This run uses the ASAP7 PDK with modified .lib files. The gates' delay, capacitance and power values were changed, so the results differ from those of the original ASAP7. The other PDK files (.lef, .gds, wire RC) are unchanged.

[src/rtl/window3x3_ctrl.sv]
// Sequencing controller for the 3x3 line-buffer window datapath: locks frame
// geometry, tracks pixel row/column, flags interior windows and frame events.
module window3x3_ctrl #(
  parameter int CW   = 11,
  parameter int W_LO = 640,
  parameter int H_LO = 480,
  parameter int W_HI = 1280,
  parameter int H_HI = 720
) (
  input  logic          clk,
  input  logic          rst,
  input  logic          tvalid,
  input  logic          in_v_sync,
  input  logic          in_h_sync,
  input  logic          in_data_en,
  input  logic [CW-1:0] cfg_width,
  input  logic [CW-1:0] cfg_height,
  output logic [1:0]    res_sel,
  output logic          res_locked,
  output logic [CW-1:0] col,
  output logic [CW-1:0] row,
  output logic          win_valid,
  output logic          frame_start,
  output logic          frame_done,
  output logic          geom_err,
  output logic          busy
);

  localparam logic [CW-1:0] W_LO_C = CW'(W_LO);
  localparam logic [CW-1:0] H_LO_C = CW'(H_LO);
  localparam logic [CW-1:0] W_HI_C = CW'(W_HI);
  localparam logic [CW-1:0] H_HI_C = CW'(H_HI);
  localparam logic [CW-1:0] ONE_C  = CW'(1);
  localparam logic [CW-1:0] TWO_C  = CW'(2);

  typedef enum logic [1:0] {S_IDLE, S_ARMED, S_ACTIVE, S_DONE} state_t;

  state_t        state_q, state_d;
  logic          vs_q, de_q;
  logic [CW-1:0] wm1_q, wm1_d, hm1_q, hm1_d;
  logic [CW-1:0] pc_q, pc_d, pr_q, pr_d, len_q, len_d;
  logic [CW-1:0] col_q, col_d, row_q, row_d;
  logic [1:0]    res_sel_q, res_sel_d;
  logic          locked_q, locked_d, win_q, win_d, fs_q, fs_d, fd_q, fd_d;
  logic          err_q, err_d, busy_q, busy_d;

  logic vs_rise, vs_fall, de_fall, cfg_lo, cfg_hi, pixel, col_end, row_end, last_px;
  logic h_sync_unused;

  // Line sync carries no sequencing information here; it is monitored only.
  assign h_sync_unused = in_h_sync;

  assign vs_rise = in_v_sync & ~vs_q;
  assign vs_fall = ~in_v_sync & vs_q;
  assign de_fall = ~in_data_en & de_q;
  assign cfg_lo  = (cfg_width == W_LO_C) && (cfg_height == H_LO_C);
  assign cfg_hi  = (cfg_width == W_HI_C) && (cfg_height == H_HI_C);
  assign pixel   = (state_q == S_ACTIVE) && in_data_en;
  assign col_end = (pc_q == wm1_q);
  assign row_end = (pr_q == hm1_q);
  assign last_px = pixel && col_end && row_end;

  always_ff @(posedge clk or posedge rst) begin
    if (rst)         state_q <= S_IDLE;
    else if (tvalid) state_q <= state_d;
  end

  always_comb begin
    state_d = state_q;
    case (state_q)
      S_IDLE:   if (cfg_lo || cfg_hi) state_d = S_ARMED;
      S_ARMED:  if (vs_rise) state_d = S_ACTIVE;
      S_ACTIVE: if (!vs_rise && (last_px || vs_fall)) state_d = S_DONE;
      S_DONE:   state_d = S_IDLE;
      default:  state_d = S_IDLE;
    endcase
  end

  always_comb begin
    // NOTE: every _d starts from its register value, so no branch below can infer a latch.
    wm1_d     = wm1_q;
    hm1_d     = hm1_q;
    pc_d      = pc_q;
    pr_d      = pr_q;
    len_d     = len_q;
    col_d     = col_q;
    row_d     = row_q;
    res_sel_d = res_sel_q;
    locked_d  = locked_q;
    win_d     = win_q;
    err_d     = err_q;
    busy_d    = busy_q;
    fs_d      = 1'b0;
    fd_d      = 1'b0;
    case (state_q)
      S_IDLE: begin
        res_sel_d = 2'b00;
        if (cfg_lo) begin
          res_sel_d = 2'b01;
          wm1_d     = W_LO_C - ONE_C;
          hm1_d     = H_LO_C - ONE_C;
        end else if (cfg_hi) begin
          res_sel_d = 2'b10;
          wm1_d     = W_HI_C - ONE_C;
          hm1_d     = H_HI_C - ONE_C;
        end
      end
      S_ARMED: begin
        if (vs_rise) begin
          fs_d     = 1'b1;
          locked_d = 1'b1;
          busy_d   = 1'b1;
          win_d    = 1'b0;
          pc_d     = '0;
          pr_d     = '0;
          col_d    = '0;
          row_d    = '0;
          len_d    = '0;
        end
      end
      S_ACTIVE: begin
        win_d = 1'b0;
        if (vs_rise) begin
          // A second frame sync mid-frame restarts counting from the top.
          err_d = 1'b1;
          fs_d  = 1'b1;
          pc_d  = '0;
          pr_d  = '0;
          col_d = '0;
          row_d = '0;
          len_d = '0;
        end else begin
          if (pixel) begin
            col_d = pc_q;
            row_d = pr_q;
            win_d = (pr_q >= TWO_C) && (pc_q >= TWO_C);
            len_d = len_q + ONE_C;
            if (col_end) begin
              pc_d = '0;
              if (!row_end) pr_d = pr_q + ONE_C;
            end else begin
              pc_d = pc_q + ONE_C;
            end
          end
          if (de_fall) begin
            if (len_q != wm1_q + ONE_C) err_d = 1'b1;
            len_d = '0;
          end
          // The last pixel wins over a coincident v_sync fall: that is a clean end.
          if (last_px || vs_fall) begin
            fd_d     = 1'b1;
            busy_d   = 1'b0;
            locked_d = 1'b0;
            if (!last_px) err_d = 1'b1;
          end
        end
      end
      default: ;
    endcase
  end

  always_ff @(posedge clk or posedge rst) begin
    // NOTE: sequential state uses non-blocking assignments so all registers update together.
    if (rst) begin
      vs_q      <= 1'b0;
      de_q      <= 1'b0;
      wm1_q     <= '0;
      hm1_q     <= '0;
      pc_q      <= '0;
      pr_q      <= '0;
      len_q     <= '0;
      col_q     <= '0;
      row_q     <= '0;
      res_sel_q <= 2'b00;
      locked_q  <= 1'b0;
      win_q     <= 1'b0;
      fs_q      <= 1'b0;
      fd_q      <= 1'b0;
      err_q     <= 1'b0;
      busy_q    <= 1'b0;
    end else if (tvalid) begin
      vs_q      <= in_v_sync;
      de_q      <= in_data_en;
      wm1_q     <= wm1_d;
      hm1_q     <= hm1_d;
      pc_q      <= pc_d;
      pr_q      <= pr_d;
      len_q     <= len_d;
      col_q     <= col_d;
      row_q     <= row_d;
      res_sel_q <= res_sel_d;
      locked_q  <= locked_d;
      win_q     <= win_d;
      fs_q      <= fs_d;
      fd_q      <= fd_d;
      err_q     <= err_d;
      busy_q    <= busy_d;
    end else begin
      fs_q <= 1'b0;
      fd_q <= 1'b0;
    end
  end

  assign res_sel     = res_sel_q;
  assign res_locked  = locked_q;
  assign col         = col_q;
  assign row         = row_q;
  assign win_valid   = win_q;
  assign frame_start = fs_q;
  assign frame_done  = fd_q;
  assign geom_err    = err_q;
  assign busy        = busy_q;

endmodule

[config.mk]
export PLATFORM = asap7
export DESIGN_NAME = window3x3_ctrl
export DESIGN_NICKNAME = d
export VERILOG_FILES = /design/src/rtl/window3x3_ctrl.sv
export SDC_FILE = /design/constraint.sdc
export NUM_CORES = 1
export LEC_CHECK = 0
export ABC_CLOCK_PERIOD_IN_PS = 1030
export BC_NLDM_LIB_FILES = /design/modified/asap7sc7p5t_AO_RVT_FF_nldm_211120.lib /design/modified/asap7sc7p5t_INVBUF_RVT_FF_nldm_220122.lib /design/modified/asap7sc7p5t_OA_RVT_FF_nldm_211120.lib /design/modified/asap7sc7p5t_SIMPLE_RVT_FF_nldm_211120.lib /design/modified/asap7sc7p5t_SEQ_RVT_FF_nldm_220123.lib
export BUFFER_PORTS_ARGS = -buffer_cell BUFx2_ASAP7_75t_R
export CORE_UTILIZATION = 55
export CORNER = BC
export CTS_BUF_LIST = BUFx4_ASAP7_75t_R BUFx8_ASAP7_75t_R
export CTS_CLUSTER_SIZE = 28
export DETAILED_ROUTE_END_ITERATION = 8
export GPL_TIMING_DRIVEN = 0
export HOLD_SLACK_MARGIN = 10.0
export PLACE_DENSITY_LB_ADDON = 0.08
export SKIP_CTS_REPAIR_TIMING = 1
export SLEW_MARGIN = 20
export SYNTH_ARGS = -nofsm -noshare
export SYNTH_HDL_FRONTEND = slang
export SYNTH_SLANG_ARGS = --single-unit
[constraint.sdc]
# times in ps, capacitances in fF
create_clock -name clk -period 1030 [get_ports clk]
set_input_delay 154.5 -clock clk [delete_from_list [all_inputs] [get_ports clk]]
set_output_delay 154.5 -clock clk [all_outputs]
set_load 0.5 [all_outputs]
[asap7_excerpts/config.mk]
# Some lines of asap7/config.mk
# A value set with ?= is a default, which the design's own settings replace.
export DONT_USE_CELLS          = *x1p*_ASAP7* *xp*_ASAP7*
export DONT_USE_CELLS          += SDF* ICG*
export MIN_ROUTING_LAYER       ?= M2
export MIN_CLK_ROUTING_LAYER   ?= M4
export MAX_ROUTING_LAYER       ?= M7
[asap7_excerpts/tech.lef]
# Some lines of asap7/lef/asap7_tech_1x_201209.lef
LAYER M2
  TYPE ROUTING ;
  DIRECTION HORIZONTAL ;
  WIDTH 0.018 ;
  PITCH 0.045 0.036 ;
END M2
LAYER M3
  TYPE ROUTING ;
  DIRECTION VERTICAL ;
  PITCH 0.036 ;
  WIDTH 0.018 ;
END M3
LAYER M4
  TYPE ROUTING ;
  DIRECTION HORIZONTAL ;
  PITCH 0.048 ;
  WIDTH 0.024 ;
END M4
LAYER M5
  TYPE ROUTING ;
  DIRECTION VERTICAL ;
  PITCH 0.048 ;
  WIDTH 0.024 ;
END M5
LAYER M6
  TYPE ROUTING ;
  DIRECTION HORIZONTAL ;
  PITCH 0.064 ;
  WIDTH 0.032 ;
END M6
LAYER M7
  TYPE ROUTING ;
  DIRECTION VERTICAL ;
  PITCH 0.064 ;
  WIDTH 0.032 ;
  TYPE ROUTING ;
  DIRECTION VERTICAL ;
END M7
# Some lines of asap7/lef/asap7sc7p5t_28_R_1x_220121a.lef
SITE asap7sc7p5t
  CLASS CORE ;
  SIZE 0.054 BY 0.270 ;
END asap7sc7p5t
[asap7_excerpts/setRC.tcl]
# Some lines of asap7/setRC.tcl
# Resistance in kohm and capacitance in fF, per um of wire. Final timing uses extracted values instead.
set_layer_rc -layer M2 -resistance 4.62311E-02 -capacitance 1.84542E-01
set_layer_rc -layer M3 -resistance 3.63251E-02 -capacitance 1.53955E-01
set_layer_rc -layer M4 -resistance 2.03083E-02 -capacitance 1.89434E-01
set_layer_rc -layer M5 -resistance 1.93005E-02 -capacitance 1.71593E-01
set_layer_rc -layer M6 -resistance 1.18619E-02 -capacitance 1.76146E-01
set_layer_rc -layer M7 -resistance 1.25311E-02 -capacitance 1.47030E-01
set_wire_rc -signal -resistance 3.23151E-02 -capacitance 1.73323E-01
set_wire_rc -clock -resistance 5.13971E-02 -capacitance 1.44549E-01
[asap7_excerpts/modified/cells.lib]
/* Modified .lib (not the original ASAP7 values) */
/* An excerpt, not the whole library; the values are the modified ones that the flow read. Cells:
   for some kinds of gate, the type with the most instances after synthesis of the first run. Some
   cells of the worst setup path after layout of the first run are included. Delay tables are given
   for some arcs of that path, cut to the rows and columns near its slews and loads. The other
   tables are samples, cut to their first index points. All files have the units and conditions of
   the first. Other cells, attributes and tables are omitted. */
/* /design/modified/asap7sc7p5t_AO_RVT_FF_nldm_211120.lib (modified) */
library (asap7sc7p5t_AO_RVT_FF_nldm_211120) {
  delay_model : table_lookup;
  capacitive_load_unit (1,ff);
  leakage_power_unit : "1pW";
  time_unit : "1ps";
  voltage_unit : "1V";
  nom_voltage : 0.77;
  lu_table_template (delay_template_7x7_x1) {
    variable_1 : input_net_transition;
    variable_2 : total_output_net_capacitance;
  }
  cell (AO21x1_ASAP7_75t_R) {
    area : 0.08748;
    leakage_power () {
      value : 88.5763;
    }
    pin (Y) {
      direction : output;
      function : "(A1 * A2) + (B)";
      max_capacitance : 46.08;
      timing () {
        related_pin : "A1";
        timing_sense : positive_unate;
        timing_type : combinational;
        cell_rise (delay_template_7x7_x1) {
          index_1 ("5, 10");
          index_2 ("0.72, 1.44");
          values ( \
            "12.1824, 14.4298", \
            "13.0499, 15.3009" \
          );
        }
      }
    }
    pin (A1) {
      direction : input;
      capacitance : 0.589008;
      rise_capacitance : 0.589008;
      fall_capacitance : 0.581017;
    }
    pin (A2) {
      direction : input;
      capacitance : 0.602464;
      rise_capacitance : 0.602464;
      fall_capacitance : 0.602301;
    }
    pin (B) {
      direction : input;
      capacitance : 0.60274;
      rise_capacitance : 0.595477;
      fall_capacitance : 0.60274;
    }
  }
}
/* /design/modified/asap7sc7p5t_INVBUF_RVT_FF_nldm_220122.lib (modified) */
library (asap7sc7p5t_INVBUF_RVT_FF_nldm_211120) {
  lu_table_template (delay_template_7x7_x1) {
    variable_1 : input_net_transition;
    variable_2 : total_output_net_capacitance;
  }
  cell (BUFx2_ASAP7_75t_R) {
    area : 0.0729;
    leakage_power () {
      value : 46.9684;
    }
    pin (Y) {
      direction : output;
      function : "A";
      max_capacitance : 92.16;
    }
    pin (A) {
      direction : input;
      capacitance : 0.640517;
      rise_capacitance : 0.640517;
      fall_capacitance : 0.640144;
    }
  }
  cell (BUFx3_ASAP7_75t_R) {
    area : 0.08748;
    pin (Y) {
      direction : output;
      function : "A";
      max_capacitance : 92.16;
      timing () {
        related_pin : "A";
        timing_sense : positive_unate;
        timing_type : combinational;
        cell_fall (delay_template_7x7_x1) {
          index_1 ("10, 20, 40");
          index_2 ("5.76, 11.52");
          values ( \
            "23.9057, 30.2412", \
            "27.9787, 34.3311", \
            "34.3578, 40.8351" \
          );
        }
      }
    }
    pin (A) {
      direction : input;
      capacitance : 0.769799;
      rise_capacitance : 0.769636;
      fall_capacitance : 0.769799;
    }
  }
  cell (INVx1_ASAP7_75t_R) {
    area : 0.04374;
    leakage_power () {
      value : 25.7668;
    }
    pin (Y) {
      direction : output;
      function : "!A";
      max_capacitance : 46.08;
      timing () {
        related_pin : "A";
        timing_sense : negative_unate;
        timing_type : combinational;
        cell_fall (delay_template_7x7_x1) {
          index_1 ("80, 160, 320");
          index_2 ("1.44, 2.88, 5.76");
          values ( \
            "19.4995, 28.3448, 42.0397", \
            "24.3138, 36.1822, 54.0956", \
            "29.2105, 45.1342, 69.6002" \
          );
        }
      }
    }
    pin (A) {
      direction : input;
      capacitance : 0.594833;
      rise_capacitance : 0.5948;
      fall_capacitance : 0.594833;
    }
  }
}
/* /design/modified/asap7sc7p5t_OA_RVT_FF_nldm_211120.lib (modified) */
library (asap7sc7p5t_OA_RVT_FF_nldm_211120) {
  lu_table_template (delay_template_7x7_x1) {
    variable_1 : input_net_transition;
    variable_2 : total_output_net_capacitance;
  }
  power_lut_template (power_template_7x7_x1) {
    variable_1 : input_transition_time;
    variable_2 : total_output_net_capacitance;
  }
  cell (OA21x2_ASAP7_75t_R) {
    area : 0.10206;
    pin (Y) {
      direction : output;
      function : "(A1 * B) + (A2 * B)";
      max_capacitance : 92.16;
      timing () {
        related_pin : "A2";
        timing_sense : positive_unate;
        timing_type : combinational;
        cell_fall (delay_template_7x7_x1) {
          index_1 ("10, 20, 40, 80");
          index_2 ("2.88, 5.76, 11.52");
          values ( \
            "21.5508, 25.8355, 33.3695", \
            "24.6829, 28.9579, 36.4655", \
            "29.667, 34.0454, 41.6724", \
            "36.8403, 41.2829, 48.9611" \
          );
        }
      }
    }
    pin (A1) {
      direction : input;
      capacitance : 0.667826;
      rise_capacitance : 0.65893;
      fall_capacitance : 0.667826;
    }
    pin (A2) {
      direction : input;
      capacitance : 0.700369;
      rise_capacitance : 0.700369;
      fall_capacitance : 0.700295;
    }
    pin (B) {
      direction : input;
      capacitance : 0.687227;
      rise_capacitance : 0.687227;
      fall_capacitance : 0.679592;
    }
  }
  cell (OAI21x1_ASAP7_75t_R) {
    area : 0.11664;
    leakage_power () {
      value : 53.1133;
    }
    pin (Y) {
      direction : output;
      function : "(!A1 * !A2) + (!B)";
      max_capacitance : 46.08;
      internal_power () {
        related_pin : "B";
        when : "(!A1 * A2)";
        rise_power (power_template_7x7_x1) {
          index_1 ("5, 10, 20");
          index_2 ("0.72, 1.44, 2.88");
          values ( \
            "0.331765, 0.33818, 0.347102", \
            "0.324079, 0.32795, 0.336129", \
            "0.324171, 0.327109, 0.33017" \
          );
        }
      }
    }
    pin (A1) {
      direction : input;
      capacitance : 1.33835;
      rise_capacitance : 1.33835;
      fall_capacitance : 1.32291;
    }
    pin (A2) {
      direction : input;
      capacitance : 1.16523;
      rise_capacitance : 1.16382;
      fall_capacitance : 1.16523;
    }
    pin (B) {
      direction : input;
      capacitance : 1.4892;
      rise_capacitance : 1.48853;
      fall_capacitance : 1.4892;
    }
  }
}
/* /design/modified/asap7sc7p5t_SIMPLE_RVT_FF_nldm_211120.lib (modified) */
library (asap7sc7p5t_SIMPLE_RVT_FF_nldm_250407) {
  lu_table_template (delay_template_7x7) {
    variable_1 : input_net_transition;
    variable_2 : total_output_net_capacitance;
  }
  power_lut_template (power_template_7x7) {
    variable_1 : input_transition_time;
    variable_2 : total_output_net_capacitance;
  }
  cell (AND2x2_ASAP7_75t_R) {
    area : 0.08748;
    pin (Y) {
      direction : output;
      function : "(A * B)";
      max_capacitance : 92.16;
      timing () {
        related_pin : "A";
        timing_sense : positive_unate;
        timing_type : combinational;
        cell_fall (delay_template_7x7) {
          index_1 ("20, 40");
          index_2 ("1.44, 2.88, 5.76");
          values ( \
            "20.212, 22.5146, 26.4353", \
            "25.5832, 27.9874, 31.9935" \
          );
        }
      }
    }
    pin (A) {
      direction : input;
      capacitance : 0.672977;
      rise_capacitance : 0.672977;
      fall_capacitance : 0.659541;
    }
    pin (B) {
      direction : input;
      capacitance : 0.686643;
      rise_capacitance : 0.685605;
      fall_capacitance : 0.686643;
    }
  }
  cell (AND3x1_ASAP7_75t_R) {
    area : 0.08748;
    cell_leakage_power : 42.5583;
    leakage_power () {
      value : 42.5583;
    }
    pin (Y) {
      direction : output;
      function : "(A * B * C)";
      max_capacitance : 46.08;
    }
    pin (A) {
      direction : input;
      capacitance : 0.777453;
      rise_capacitance : 0.776382;
      fall_capacitance : 0.777453;
    }
    pin (B) {
      direction : input;
      capacitance : 0.728812;
      rise_capacitance : 0.728812;
      fall_capacitance : 0.715518;
    }
    pin (C) {
      direction : input;
      capacitance : 0.768046;
      rise_capacitance : 0.768046;
      fall_capacitance : 0.753839;
    }
  }
  cell (MAJx2_ASAP7_75t_R) {
    area : 0.13122;
    cell_leakage_power : 125.764;
    leakage_power () {
      value : 125.764;
    }
    pin (Y) {
      direction : output;
      function : "(A * B) + (A * C) + (B * C)";
      max_capacitance : 92.16;
      timing () {
        related_pin : "A";
        timing_sense : positive_unate;
        timing_type : combinational;
        cell_rise (delay_template_7x7) {
          index_1 ("5, 10, 20");
          index_2 ("1.44, 2.88, 5.76");
          values ( \
            "21.937, 25.3309, 31.137", \
            "23.8436, 27.2323, 33.0242", \
            "27.6151, 30.9937, 36.7721" \
          );
        }
      }
    }
    pin (A) {
      direction : input;
      capacitance : 0.52147;
      rise_capacitance : 0.52147;
      fall_capacitance : 0.521229;
    }
    pin (B) {
      direction : input;
      capacitance : 0.988053;
      rise_capacitance : 0.979324;
      fall_capacitance : 0.988053;
    }
    pin (C) {
      direction : input;
      capacitance : 0.850877;
      rise_capacitance : 0.848863;
      fall_capacitance : 0.850877;
    }
  }
  cell (NAND2x1_ASAP7_75t_R) {
    area : 0.08748;
    cell_leakage_power : 64.9903;
    leakage_power () {
      value : 64.9903;
    }
    pin (Y) {
      direction : output;
      function : "(!A) + (!B)";
      max_capacitance : 46.08;
      timing () {
        related_pin : "A";
        timing_sense : negative_unate;
        timing_type : combinational;
        cell_rise (delay_template_7x7) {
          index_1 ("5, 10");
          index_2 ("0.72, 1.44");
          values ( \
            "11.8651, 14.9285", \
            "14.3728, 17.4545" \
          );
        }
      }
    }
    pin (A) {
      direction : input;
      capacitance : 1.01424;
      rise_capacitance : 1.01424;
      fall_capacitance : 0.982591;
    }
    pin (B) {
      direction : input;
      capacitance : 1.01572;
      rise_capacitance : 1.0142;
      fall_capacitance : 1.01572;
    }
  }
  cell (NOR2x1_ASAP7_75t_R) {
    area : 0.08748;
    cell_leakage_power : 54.5888;
    leakage_power () {
      value : 54.5888;
    }
    pin (Y) {
      direction : output;
      function : "(!A * !B)";
      max_capacitance : 46.08;
    }
    pin (A) {
      direction : input;
      capacitance : 1.18749;
      rise_capacitance : 1.1475;
      fall_capacitance : 1.18749;
    }
    pin (B) {
      direction : input;
      capacitance : 1.20357;
      rise_capacitance : 1.20357;
      fall_capacitance : 1.20143;
    }
  }
  cell (NOR3x2_ASAP7_75t_R) {
    area : 0.2916;
    pin (Y) {
      direction : output;
      function : "(!A * !B * !C)";
      max_capacitance : 92.16;
      timing () {
        related_pin : "C";
        timing_sense : negative_unate;
        timing_type : combinational;
        cell_rise (delay_template_7x7) {
          index_1 ("5, 10, 20");
          index_2 ("1.44, 2.88");
          values ( \
            "13.3637, 16.309", \
            "15.0496, 18.0315", \
            "17.3119, 20.5848" \
          );
        }
      }
    }
    pin (A) {
      direction : input;
      capacitance : 3.16151;
      rise_capacitance : 3.16151;
      fall_capacitance : 3.15005;
    }
    pin (B) {
      direction : input;
      capacitance : 3.09063;
      rise_capacitance : 2.98256;
      fall_capacitance : 3.09063;
    }
    pin (C) {
      direction : input;
      capacitance : 2.86875;
      rise_capacitance : 2.75216;
      fall_capacitance : 2.86875;
    }
  }
  cell (OR3x1_ASAP7_75t_R) {
    area : 0.08748;
    cell_leakage_power : 40.7718;
    leakage_power () {
      value : 40.7718;
    }
    pin (Y) {
      direction : output;
      function : "(A) + (B) + (C)";
      max_capacitance : 46.08;
      internal_power () {
        related_pin : "C";
        rise_power (power_template_7x7) {
          index_1 ("5, 10, 20");
          index_2 ("0.72, 1.44");
          values ( \
            "0.206222, 0.212971", \
            "0.201088, 0.206455", \
            "0.196273, 0.201071" \
          );
        }
      }
    }
    pin (A) {
      direction : input;
      capacitance : 0.601399;
      rise_capacitance : 0.601399;
      fall_capacitance : 0.60027;
    }
    pin (B) {
      direction : input;
      capacitance : 0.564132;
      rise_capacitance : 0.553343;
      fall_capacitance : 0.564132;
    }
    pin (C) {
      direction : input;
      capacitance : 0.594567;
      rise_capacitance : 0.58251;
      fall_capacitance : 0.594567;
    }
  }
  cell (OR4x2_ASAP7_75t_R) {
    area : 0.11664;
    pin (Y) {
      direction : output;
      function : "(A) + (B) + (C) + (D)";
      max_capacitance : 92.16;
      timing () {
        related_pin : "B";
        timing_sense : positive_unate;
        timing_type : combinational;
        cell_fall (delay_template_7x7) {
          index_1 ("20, 40");
          index_2 ("2.88, 5.76, 11.52");
          values ( \
            "55.4067, 63.4314, 76.5812", \
            "62.2092, 70.2134, 83.4164" \
          );
        }
      }
    }
    pin (A) {
      direction : input;
      capacitance : 0.604397;
      rise_capacitance : 0.604397;
      fall_capacitance : 0.603341;
    }
    pin (B) {
      direction : input;
      capacitance : 0.564852;
      rise_capacitance : 0.554091;
      fall_capacitance : 0.564852;
    }
    pin (C) {
      direction : input;
      capacitance : 0.562748;
      rise_capacitance : 0.551528;
      fall_capacitance : 0.562748;
    }
    pin (D) {
      direction : input;
      capacitance : 0.579338;
      rise_capacitance : 0.566732;
      fall_capacitance : 0.579338;
    }
  }
  cell (TIEHIx1_ASAP7_75t_R) {
    area : 0.04374;
    cell_leakage_power : 0.804307;
    leakage_power () {
      value : 0.804307;
    }
    pin (H) {
      direction : output;
      function : "1";
    }
  }
  cell (XOR2x2_ASAP7_75t_R) {
    area : 0.16038;
    cell_leakage_power : 129.33;
    leakage_power () {
      value : 129.33;
    }
    pin (Y) {
      direction : output;
      function : "(A * !B) + (!A * B)";
      max_capacitance : 92.16;
      timing () {
        related_pin : "A";
        timing_sense : non_unate;
        timing_type : combinational;
        cell_rise (delay_template_7x7) {
          index_1 ("5, 10, 20");
          index_2 ("1.44, 2.88");
          values ( \
            "41.7782, 46.4539", \
            "44.432, 49.1152", \
            "49.0474, 53.7345" \
          );
        }
      }
    }
    pin (A) {
      direction : input;
      capacitance : 0.975909;
      rise_capacitance : 0.900345;
      fall_capacitance : 0.975909;
    }
    pin (B) {
      direction : input;
      capacitance : 1.06011;
      rise_capacitance : 1.06011;
      fall_capacitance : 1.0537;
    }
  }
}
/* /design/modified/asap7sc7p5t_SEQ_RVT_FF_nldm_220123.lib (modified) */
library (asap7sc7p5t_SEQ_RVT_FF_nldm_220123) {
  lu_table_template (delay_template_7x7) {
    variable_1 : input_net_transition;
    variable_2 : total_output_net_capacitance;
  }
  power_lut_template (passive_power_template_7x1) {
    variable_1 : input_transition_time;
  }
  cell (DFFASRHQNx1_ASAP7_75t_R) {
    area : 0.37908;
    leakage_power () {
      value : 118.216;
    }
    pin (QN) {
      direction : output;
      function : "IQN";
      max_capacitance : 46.08;
      timing () {
        related_pin : "CLK";
        timing_sense : non_unate;
        timing_type : rising_edge;
        cell_rise (delay_template_7x7) {
          index_1 ("20, 40");
          index_2 ("5.76, 11.52, 23.04");
          values ( \
            "106.59, 135.784, 190.155", \
            "113.541, 142.724, 197.128" \
          );
        }
      }
    }
    pin (CLK) {
      direction : input;
      capacitance : 0.56353;
      rise_capacitance : 0.56353;
      fall_capacitance : 0.563313;
      internal_power () {
        when : "(!D * !RESETN * !SETN * !QN)";
        rise_power (passive_power_template_7x1) {
          index_1 ("5, 10");
          values ( \
            "0.17394, 0.171423" \
          );
        }
      }
    }
    pin (D) {
      direction : input;
      capacitance : 0.69824;
      rise_capacitance : 0.69824;
      fall_capacitance : 0.694972;
    }
    pin (RESETN) {
      direction : input;
      capacitance : 0.899258;
      rise_capacitance : 0.899258;
      fall_capacitance : 0.896339;
    }
    pin (SETN) {
      direction : input;
      capacitance : 1.3042;
      rise_capacitance : 1.30156;
      fall_capacitance : 1.3042;
    }
    ff (IQN,IQNN) {
      clear : "!SETN";
      clocked_on : "CLK";
      next_state : "!D";
      preset : "!RESETN";
    }
  }
}
Results with the modified .lib:
---- Cells and area after synthesis of the first run, for the excerpt's cell types ----
cells by type
  cell              number  area (um^2)
  DFFASRHQNx1       69      26.157
  INVx1             52      2.274
  OAI21x1           35      4.082
  OR3x1             33      2.887
  AND3x1            24      2.100
  AO21x1            24      2.100
  BUFx2             18      1.312
  NAND2x1           17      1.487
  AND2x2            16      1.400
  OA21x2            14      1.429
  NOR2x1            13      1.137
  XOR2x2            5       0.802
  BUFx3             5       0.437
  NOR3x2            2       0.583
  OR4x2             2       0.233
  MAJx2             1       0.131
  TIEHIx1           1       0.044
  other types (20)  86      10.468
  all cells         417     59.064

---- Slew, load and delay along the final worst setup path of the first run ----
Loads are pin plus wire capacitance. Wire resistance can move a delay away from a plain table lookup.
start of the path
  path type ............................... reg-to-reg
  launch clock arrival .................... 63.3 ps
arcs
  cell         timing arc  transitions   wire delay to the input (ps)  input slew (ps)  load capacitance (fF)  arc delay (ps)  arrival at the output (ps)
  DFFASRHQNx1  CLK to QN   rise to rise  0.0                           22.7             6.18                   109.2           172.5
  INVx1        A to Y      rise to fall  1.1                           83.8             5.68                   42.0            215.6
  OR4x1        B to Y      fall to fall  0.3                           55.0             0.83                   51.1            267.0
  BUFx3        A to Y      fall to fall  0.1                           17.2             10.13                  31.1            298.2
  AND2x2       A to Y      fall to fall  1.1                           28.2             2.10                   23.4            322.7
  BUFx3        A to Y      fall to fall  0.1                           11.1             8.44                   26.8            349.5
  OR4x2        B to Y      fall to fall  0.4                           24.1             4.54                   61.1            411.0
  OA21x2       A2 to Y     fall to fall  0.5                           32.6             3.34                   28.2            439.8
  NOR3x2       C to Y      fall to rise  0.6                           14.9             1.20                   15.6            456.1
end of the path
  arrival ................................. 456.2 ps
  required time ........................... 1070.7 ps
  setup slack ............................. 614.5 ps

Results with the modified .lib:
==> run_results.csv, run 1 <==
group,metric,value,unit
synthesis,synth_common_cells,"69 x DFFASRHQNx1_ASAP7_75t_R, 52 x INVx1_ASAP7_75t_R, 35 x OAI21x1_ASAP7_75t_R",
layout,layout.nets,580,
sta,finClkSkew,4.43,ps
grt,grt_use_total,9.37,%
critical_path,worstSetupEndpointType,"flop",
sta,totalNegativeSetupSlack,0,ps
placed_design,gp_congestion,0.569,
grt,grt_overflow_total,0,
synthesis,synth.ff_latch_count,69,
layout,area_growth_syn_to_layout,18.5,%
synthesis,async_reset_ff_share,100,%
layout,post_route_cells_drive_above_1_share,29.6,%
drt,detail_route.first_pass.iterations,3,
floorplan,die_w,12.4,µm
sta,report.final.setup_viol,0,
grt,grt_start_max_net_pins,39,
critical_path,startpoint_type,"flop",
cts,clk_pin_slew_worst_paths,24,ps
critical_path,timing.critical_path.mode_cell,"BUFx3_ASAP7_75t_R",
drt,m4RoutedLength,107,µm
drt,routed_wl,1110,µm
synthesis,ys_warn_count,1,
drt,route.detailed.vias_per_inst,6.67,
floorplan,die-area,153,µm²
cts,clock_tree.buffer_depth,2,
critical_path,critical_path_peak_fanout,10,
grt,grt_pass1_vias,4117,
floorplan,floorplan.initialDensity,55.8,%
sta,achievable-frequency,2.41,GHz
power,power.density,4200,nW/µm²
critical_path,crit-reg2reg-launch,"state_q[1]$_DFFE_PP0P_",
worst_hold_path,hold_path_class,"flop to flop",
drt,post_dr_wirelength_cell,1.76,µm
critical_path,cp.buffers_inverters,3,
placed_design,half_perimeter_wire_length_after_detailed_placement,863,µm
critical_path,crit_family,"simple AND/OR/NAND/NOR gates",
drt,drc_errors,0,
sta,grt_setup_unrepaired,"no",
critical_path,critPathSlowestCell,"DFFASRHQNx1_ASAP7_75t_R",
synthesis,yosysUniqueCellTypes,37,
drt,detailed_routing_wirelength_on_m2,397,µm
power,vdd_ir_drop_max,1.64,mV
synthesis,post_synth_main_area_contributors,"DFFASRHQNx1_ASAP7_75t_R 44%, OAI21x1_ASAP7_75t_R 6.9%, OR3x1_ASAP7_75t_R 4.9%",
synthesis,yosys.area.top_type_share,44.3,%
synthesis,largest_area_contributor_in_the_synthesized_netlist,"DFFASRHQNx1_ASAP7_75t_R",
cts,clock_sinks,69,
synthesis,share_of_the_synthesized_area_in_compound_gates_ao_oa_aoi_oai,20.2,%
cts,ctsRootBufferMaster,"BUFx4_ASAP7_75t_R",
placed_design,port-buffer-count,55,
floorplan,row_count,38,
power,leakage,23.2,nW
sta,final_min_period_over_clock_period,40.3,%
worst_hold_path,worst_hold_startpoint,"busy$_DFFE_PP0P_",
synthesis,yosys.cell_count.top_type,"DFFASRHQNx1_ASAP7_75t_R",
sta,timing.final.max_slew_violations,0,
placed_design,dpl-instance-area,68.6,µm²
synthesis,synth_xor_area_share,2.47,%
drt,routed-via-count,4220,
synthesis,synth_adder_area_share,0.222,%
flow_run,maxCapViolations,0,
cts,tritoncts.num_buffers,9,
grt,grt_pass1_wl,1870,µm
critical_path,setup.worst_path.start,"state_q[1]$_DFFE_PP0P_",
critical_path,crit_path_max_incr_delay,109,ps
floorplan,floorplan.core_area,106,µm²
sta,max-slew-margin-rel,67.6,%
sta,hold_viol,0,
run_status,outcome,"complete, no violations",
drt,detailedRoute.firstIterationViolations,73,
cts,cts_tree,"built",
critical_path,path_cells,"INVx1, OR4x1, BUFx3, AND2x2, BUFx3, OR4x2, OA21x2, NOR3x2",
synthesis,post_synth.cell_area_avg,0.142,µm²
synthesis,netlist_instances,417,
layout,count_of_antenna_diodes_in_the_layout,0,
cts,clkLatencyLatePin,65,ps
synthesis,yosys_most_used_dff,"DFFASRHQNx1_ASAP7_75t_R",
floorplan,boundaryPins,58,
layout,finish.utilization,66.2,%
critical_path,data_required_critical_path,1071,ps
sta,hold_slack,63.6,ps
synthesis,synth_simple_gate_area_share,25.9,%
synthesis,synth_sequential_area_ratio,44.3,%
drt,antenna_violating_nets_post_route,0,
critical_path,cp_data_arrival_time,456,ps
critical_path,criticalPathCategory,"flop to flop",
cts,cts.htree.levels,3,
synthesis,largest_family_of_logic_cells_by_synthesized_area,"simple AND/OR/NAND/NOR gates",
synthesis,syn_area,59.1,µm²
sta,post-route-min-period,416,ps
layout,post-route-cell-area,70.0,µm²
floorplan,die_ht,12.4,µm
drt,detailroute.wirelength.m3,569,µm
sta,tightest_slew,104,ps
## final timing paths
check / depth (start not counted) / slack (ps) / to
max: 8 / 614 / pr_q[9]$_DFFE_PP0P_
min: 1 / 64 / busy$_DFFE_PP0P_
max reg2reg: 8 / 614 / pr_q[9]$_DFFE_PP0P_
min reg2reg: 1 / 64 / busy$_DFFE_PP0P_
max in group asynchronous: 3 / 858 / pr_q[8]$_DFFE_PP0P_
min in group asynchronous: 2 / 87 / frame_done$_DFF_PP0_
## cell families after synthesis
logic type / Yosys count
AO/OA/AOI/OAI: 104
XOR/XNOR: 9
adder cells (fa/ha/maj): 1
buffers and inverters: 76
flip-flops: 69
other: 1
AND/OR/NAND/NOR: 157
## worst register-to-register path, delay by kind of cell (launching register included)
family,cells,stage delay [ps]
buffers and inverters,3,101
flip-flops,1,109
AO/OA/AOI/OAI,1,29
AND/OR/NAND/NOR,4,154
## sequential cells by signal, summed over array words and instances, names as in the netlist
| signal | cells |
|---|---|
| row | 11 |
| len_q | 11 |
| col | 11 |
| busy | 1 |
| res_sel | 2 |
| de_q | 1 |
| pc_q | 11 |
| hm1_q | 2 |
| state_q | 2 |
| frame_start | 1 |
| win_valid | 1 |
| geom_err | 1 |
| wm1_q | 1 |
| vs_q | 1 |
| frame_done | 1 |
| pr_q | 11 |
## power by group
group	total, W	internal [W]	leakage [nW]	switching (W)
combinational	0.000133	0.0000560	18.1	0.0000775
sequential	0.000103	0.0000640	4.49	0.0000387
clock	0.0000581	0.0000197	0.615	0.0000385
## layout make-up
type	count	area [µm²]
fill	630	35.8
multi-input combinational	271	28.8
sequential	69	26.2
timing repair buffer	56	4.33
tie	69	3.02
inverter	53	2.36
tap	76	2.22
buffer	23	1.75
clock buffer	9	0.919
clock inverter	7	0.481
## cells in the final DEF (no fill, tap or decap), drive strengths merged
master and count:
OR2 8, AO21 25, AOI211 2, INV 60, BUF 88, AOI21 9, OR3 35, AND5 8
XNOR2 4, NAND3 2, OAI21 35, AO221 3, DFFASRHQN 69, NAND2 19, AND3 24, AO32 1
NOR2 13, OA211 10, NOR3 3, OR5 2, AND4 8, TIEHI 69, AOI22 1, MAJ 1
AO211 4, AND2 16, XOR2 5, OA21 14, OR4 19
## metrics by stage
stage                     std cells  power (W)  worst slack, ps
after floorplan                 485   0.000203              594
final                           633   0.000294              614
after detailed placement        617   0.000237              564
after CTS                       633   0.000295              620
after global routing            633   0.000309              607
after global placement          616   0.000234              567
## per-layer routing
layer / vias up / track usage, % / part of all wire [%]
M1: 1652 / - / -
M2: 2275 / 20.1 / 36
M3: 251 / 19.7 / 51
M4: 42 / 3.11 / 9.6
M5: 0 / 3.05 / 3.5
M6: 0 / 0 / 0
M7: - / 0 / 0
No activity file was read; power rests on OpenSTA's default activity.
==> run 2, diff against run 1 <==
ABC_CLOCK_PERIOD_IN_PS = 410   (was 1030)
clock period = 410 ps   (was 1030 ps; I/O delays follow)
Results with the modified .lib:
==> run_results.csv, run 2 (synthesis gave the netlist of run 1 again) <==
group,metric,value,unit
layout,area_growth_syn_to_layout,20.3,%
power,p_int,0.000361,W
drt,detailroute.wirelength.m3,573,µm
floorplan,die_ht,12.4,µm
power,post-layout-total-power,0.000752,W
layout,finish.utilization,67.1,%
cts,clock_tree.buffer_depth,2,
drt,detailed_routing_wirelength_on_m2,404,µm
run_status,outcome,"complete, no violations",
grt,grt_use_total,9.37,%
placed_design,half_perimeter_wire_length_after_detailed_placement,863,µm
flow_run,maxCapViolations,0,
layout,mostFrequentLayoutCell,"BUFx2_ASAP7_75t_R",
drt,drc_errors,0,
grt,grt_most_used_layer,"M2",
sta,tightest_slew,106,ps
layout,post-route-cell-area,71.0,µm²
placed_design,dpl-instance-area,68.6,µm²
placed_design,placed_cells_incl_taps,617,
placed_design,port-buffer-count,55,
layout,post_route_cells_drive_above_1_share,31.1,%
layout,fin_cells,645,
critical_path,critical_path_peak_fanout,6,
layout,mostFrequentLayoutCells,"75 x BUFx2_ASAP7_75t_R, 69 x DFFASRHQNx1_ASAP7_75t_R, 69 x TIEHIx1_ASAP7_75t_R",
cts,cts.htree.levels,3,
drt,m4RoutedLength,100,µm
power,vdd_ir_drop_max,4.15,mV
critical_path,data_required_critical_path,451,ps
critical_path,critPathSlowestCell,"DFFASRHQNx1_ASAP7_75t_R",
critical_path,timing.critical_path.mode_cell,"OR4x2_ASAP7_75t_R",
grt,grt_pass1_wl,1870,µm
drt,post_dr_wirelength_cell,1.73,µm
sta,report.final.setup_viol,0,
sta,timing.final.max_slew_violations,0,
floorplan,die_w,12.4,µm
grt,grt_util_m3,19.7,%
cts,tritoncts.num_buffers,9,
power,leakage,23.9,nW
critical_path,crit_path_max_incr_delay,103,ps
drt,routed_wl,1120,µm
critical_path,cp.depth,6,
critical_path,criticalPathCategory,"flop to flop",
worst_hold_path,hold_path_class,"input pin to async pin",
sta,post-route-min-period,397,ps
floorplan,floorplan.core_area,106,µm²
cts,ctsRootBufferMaster,"BUFx4_ASAP7_75t_R",
sta,achievable-frequency,2.52,GHz
sta,totalNegativeSetupSlack,0,ps
grt,grt.m2_usage,20.1,%
drt,detail_route.first_pass.iterations,4,
layout,count_of_antenna_diodes_in_the_layout,0,
sta,finClkSkew,4.46,ps
critical_path,cp_data_arrival_time,438,ps
grt,grt_overflow_total,0,
critical_path,worstSetupEndpointType,"flop",
cts,clock_sinks,69,
sta,hold_viol,0,
floorplan,floorplan.initialDensity,55.8,%
grt,grt_pass1_vias,4117,
critical_path,path_cells,"OR4x2, OR4x1, OR2x2, OR4x2, OA21x2, NOR3x2",
sta,max-slew-margin-rel,66.9,%
floorplan,boundaryPins,58,
drt,routed-via-count,4285,
power,power.density,10600,nW/µm²
floorplan,die-area,153,µm²
critical_path,worstRegToRegCells,6,
sta,grt_setup_unrepaired,"no",
cts,cts_tree,"built",
power,power.sequential.fraction,33.2,%
grt,grt_util_m4,3.11,%
grt,grt_start_max_net_pins,39,
floorplan,row_count,38,
power,net-switching-power,0.000391,W
critical_path,cp.buffers_inverters,0,
power,switching_share,52.0,%
cts,clk_pin_slew_worst_paths,24,ps
cts,clkLatencyLatePin,65,ps
critical_path,startpoint_type,"flop",
drt,antenna_violating_nets_post_route,0,
drt,route.detailed.vias_per_inst,6.64,
sta,final_min_period_over_clock_period,96.9,%
power,clockPowerShare,19.4,%
critical_path,crit_family,"simple AND/OR/NAND/NOR gates",
power,share_comb_of_total_power,47.4,%
placed_design,gp_congestion,0.569,
drt,detailedRoute.firstIterationViolations,83,
layout,layout.nets,592,
run 2: changes by cell type in the layout (fill, tap and decap cells not counted):
cell,before,now
BUFx2_ASAP7_75t_R,73,75
BUFx3_ASAP7_75t_R,5,15
run 2: final timing paths:
path	start	endpoint	slack [ps]
worst max-delay path	pr_q[0]$_DFFE_PP0P_	pr_q[9]$_DFFE_PP0P_	13
worst min-delay path	rst	frame_done$_DFF_PP0_	10
worst max register to register	pr_q[0]$_DFFE_PP0P_	pr_q[9]$_DFFE_PP0P_	13
worst min register to register	busy$_DFFE_PP0P_	busy$_DFFE_PP0P_	64
max in group asynchronous	rst	pr_q[8]$_DFFE_PP0P_	314
min in group clk	tvalid	state_q[1]$_DFFE_PP0P_	14
run 2: per-layer routing:
| layer | vias up | share of wire [%] |
|---|---|---|
| M1 | 1676 | - |
| M2 | 2322 | 36 |
| M3 | 245 | 51 |
| M4 | 42 | 9.0 |
| M5 | 0 | 3.5 |
| M6 | 0 | 0 |
| M7 | - | 0 |
run 2: worst register-to-register path: cells and delay by family, from the launching register on:
family             cells  stage delay, ps
and+or+nand+nor        5             243
AOI/OAI and AO/OA      1              29
DFF                    1             103
run 2: area by class of cell:
class | instances | area (µm²)
tap | 76 | 2.22
clock buffer | 9 | 0.919
tie | 69 | 3.02
sequential | 69 | 26.2
multi-input combinational | 271 | 28.8
fill | 634 | 34.8
inverter | 53 | 2.36
clock inverter | 7 | 0.481
buffer | 23 | 1.75
timing repair buffer | 68 | 5.35
run 2: power by group through the flow:
stage / registers, W / logic [W] / clock network (W)
6_report: 0.000250 / 0.000357 / 0.000146
5_1_grt: 0.000257 / 0.000377 / 0.000157
4_1_cts: 0.000258 / 0.000335 / 0.000149
3_5_place_dp: 0.000261 / 0.000334 / 0
3_3_place_gp: 0.000260 / 0.000328 / 0
2_1_floorplan: 0.000247 / 0.000264 / 0
run 2: through the flow:
| stage | hold slack (ps) | setup WS [ps] |
|---|---|---|
| floorplan | 59.4 | 27.4 |
| global placement | 63.2 | 7.32 |
| detailed placement | 63.8 | 4.33 |
| CTS | -4.93 | -0.228 |
| global route | 10.1 | 8.05 |
| finish | 10.1 | 12.9 |
==> run 3, diff against run 2 <==
--- a/config.mk
+++ b/config.mk
@@ -6,7 +6,6 @@
 export NUM_CORES = 1
 export LEC_CHECK = 0
-export ABC_CLOCK_PERIOD_IN_PS = 410
+export ABC_CLOCK_PERIOD_IN_PS = 450
 export BC_NLDM_LIB_FILES = /design/modified/asap7sc7p5t_AO_RVT_FF_nldm_211120.lib /design/modified/asap7sc7p5t_INVBUF_RVT_FF_nldm_220122.lib /design/modified/asap7sc7p5t_OA_RVT_FF_nldm_211120.lib /design/modified/asap7sc7p5t_SIMPLE_RVT_FF_nldm_211120.lib /design/modified/asap7sc7p5t_SEQ_RVT_FF_nldm_220123.lib
-export BUFFER_PORTS_ARGS = -buffer_cell BUFx2_ASAP7_75t_R
 export CORE_UTILIZATION = 55
 export CORNER = BC
@@ -14,4 +13,5 @@
 export CTS_CLUSTER_SIZE = 28
 export DETAILED_ROUTE_END_ITERATION = 8
+export DONT_BUFFER_PORTS = 1
 export GPL_TIMING_DRIVEN = 0
 export HOLD_SLACK_MARGIN = 10.0
==> constraint.sdc (replaced) <==
# times in ps, capacitances in fF
create_clock -name clk -period 450 [get_ports clk]
set_input_delay 67.5 -clock clk [delete_from_list [all_inputs] [get_ports clk]]
set_output_delay 67.5 -clock clk [all_outputs]
set_load 10 [all_outputs]
Results with the modified .lib:
==> run_results.csv, run 3 (synthesis gave the netlist of run 1 again) <==
group,metric,value,unit
layout,post-route-cell-area,66.9,µm²
critical_path,cp.buffers_inverters,3,
layout,area_growth_syn_to_layout,13.2,%
grt,grt_start_max_net_pins,23,
sta,hold_viol,0,
power,vdd_ir_drop_max,5.00,mV
floorplan,floorplan.initialDensity,55.8,%
drt,drc_errors,0,
critical_path,worstSetupEndpointType,"flop",
layout,filler_cell_count,585,
sta,final_min_period_over_clock_period,91.6,%
critical_path,startpoint_type,"flop",
cts,cts_tree,"built",
cts,clk_pin_slew_worst_paths,24,ps
drt,detailedRoute.firstIterationViolations,107,
layout,layout.nets,534,
cts,ctsRootBufferMaster,"BUFx4_ASAP7_75t_R",
sta,report.final.setup_viol,0,
run_status,outcome,"complete, no violations",
placed_design,dpl-instance-area,65.0,µm²
worst_hold_path,hold_path_class,"input pin to flop",
cts,clock_sinks,69,
power,leakage,22.0,nW
critical_path,crit_family,"simple AND/OR/NAND/NOR gates",
sta,achievable-frequency,2.43,GHz
cts,tritoncts.num_buffers,9,
critical_path,cp_data_arrival_time,454,ps
drt,detail_route.first_pass.iterations,4,
sta,hold_slack,12.5,ps
drt,antenna_violating_nets_post_route,0,
critical_path,criticalPathCategory,"flop to flop",
placed_design,half_perimeter_wire_length_after_detailed_placement,844,µm
critical_path,timing.critical_path.mode_cell,"BUFx3_ASAP7_75t_R",
floorplan,floorplan.core_area,106,µm²
power,post-layout-total-power,0.000756,W
floorplan,die_w,12.4,µm
drt,routed_wl,1080,µm
sta,post-route-min-period,412,ps
grt,grt_use_total,8.86,%
cts,clkLatencyLatePin,65,ps
critical_path,critical_path_peak_fanout,10,
placed_design,port-buffer-count,0,
critical_path,data_required_critical_path,491,ps
sta,finClkSkew,4.21,ps
sta,max-slew-margin-rel,67.1,%
critical_path,critPathSlowestCell,"DFFASRHQNx1_ASAP7_75t_R",
floorplan,die_ht,12.4,µm
sta,timing.final.max_slew_violations,0,
cts,clock_tree.buffer_depth,2,
sta,tightest_slew,105,ps
power,power.density,11300,nW/µm²
sta,totalNegativeSetupSlack,0,ps
placed_design,placed_cells_incl_taps,564,
drt,routed-via-count,4063,
critical_path,path_cells,"INVx1, OR4x1, BUFx3, AND2x2, BUFx3, OR4x2, OA21x2, NOR3x2",
cts,cts.htree.levels,3,
layout,fin_cells,587,
floorplan,row_count,38,
layout,post_route_cells_drive_above_1_share,23.5,%
floorplan,die-area,153,µm²
layout,count_of_antenna_diodes_in_the_layout,0,
drt,post_dr_wirelength_cell,1.83,µm
grt,grt_pass1_vias,3840,
grt,grt_pass1_wl,1740,µm
drt,route.detailed.vias_per_inst,6.92,
sta,grt_setup_unrepaired,"no",
flow_run,maxCapViolations,0,
layout,mostFrequentLayoutCells,"69 x DFFASRHQNx1_ASAP7_75t_R, 69 x TIEHIx1_ASAP7_75t_R, 52 x INVx1_ASAP7_75t_R",
placed_design,gp_congestion,0.561,
critical_path,crit_path_max_incr_delay,109,ps
grt,grt_overflow_total,0,
floorplan,boundaryPins,58,
-- run 3: cell types whose count changed in the layout (fill, tap and decap cells not counted), moves of 2 or more --
cell / previous run / this run
BUFx2_ASAP7_75t_R: 75 / 25
BUFx3_ASAP7_75t_R: 15 / 5
INVx4_ASAP7_75t_R: 3 / 0
INVx2_ASAP7_75t_R: 2 / 4
-- run 3: per-stage QoR --
| stage | utilization (%) | setup slack [ps] |
|---|---|---|
| after floorplan | - | 67.4 |
| after global placement | 60.7 | 46.4 |
| after detailed placement | 61.4 | 46.8 |
| after CTS | 62.7 | 39.8 |
| after global routing | 63.2 | 29.2 |
| final | 63.2 | 37.7 |
-- run 3: area by class of cell --
| class | instances | area (µm²) | share of cell area, % |
|---|---|---|---|
| plain buffers | 23 | 1.75 | 2.62 |
| multi-input cells | 271 | 28.8 | 43.0 |
| flip-flops and latches | 69 | 26.2 | 39.1 |
| tie cells | 69 | 3.02 | 4.51 |
| well taps | 76 | 2.22 | 3.31 |
| inverters | 53 | 2.35 | 3.51 |
| clock inverters | 7 | 0.481 | 0.719 |
| clock buffers | 9 | 0.919 | 1.37 |
| repair buffers | 10 | 1.21 | 1.81 |
-- run 3: where the power goes --
| group | internal [W] | switching, W |
|---|---|---|
| Clock | 0.0000453 | 0.0000882 |
| Combinational | 0.000106 | 0.000282 |
| Sequential | 0.000146 | 0.0000880 |
| Total | 0.000297 | 0.000458 |
-- run 3: final timing paths --
check                                       startpoint                   end  slack (ps)  depth (start not counted)
min in group asynchronous                          rst  frame_done$_DFF_PP0_          24                          4
worst min-delay path                         in_v_sync      busy$_DFFE_PP0P_          13                          3
worst max register to register  state_q[1]$_DFFE_PP0P_   pr_q[9]$_DFFE_PP0P_          38                          8
max in group asynchronous                          rst    row[6]$_DFFE_PP0P_         357                          5
worst max-delay path            state_q[1]$_DFFE_PP0P_   pr_q[9]$_DFFE_PP0P_          38                          8
worst min register to register        busy$_DFFE_PP0P_      busy$_DFFE_PP0P_          63                          1
-- run 3: layer usage --
metal	track usage [%]	vias up	wire length, µm	share of wire, %
M1	-	1561	-	-
M6	0	0	0	0
M4	2.79	33	97	9.0
M5	2.91	2	32	3.0
M7	0	-	0	0
M3	19.0	179	562	52
M2	18.7	2288	382	36
-- run 3: worst reg2reg max path, stage by stage (launching register included) --
cell                     delay (ps)
DFFASRHQNx1_ASAP7_75t_R         109
INVx1_ASAP7_75t_R                43
OR4x1_ASAP7_75t_R                51
BUFx3_ASAP7_75t_R                30
AND2x2_ASAP7_75t_R               24
BUFx3_ASAP7_75t_R                27
OR4x2_ASAP7_75t_R                62
OA21x2_ASAP7_75t_R               28
NOR3x2_ASAP7_75t_R               15
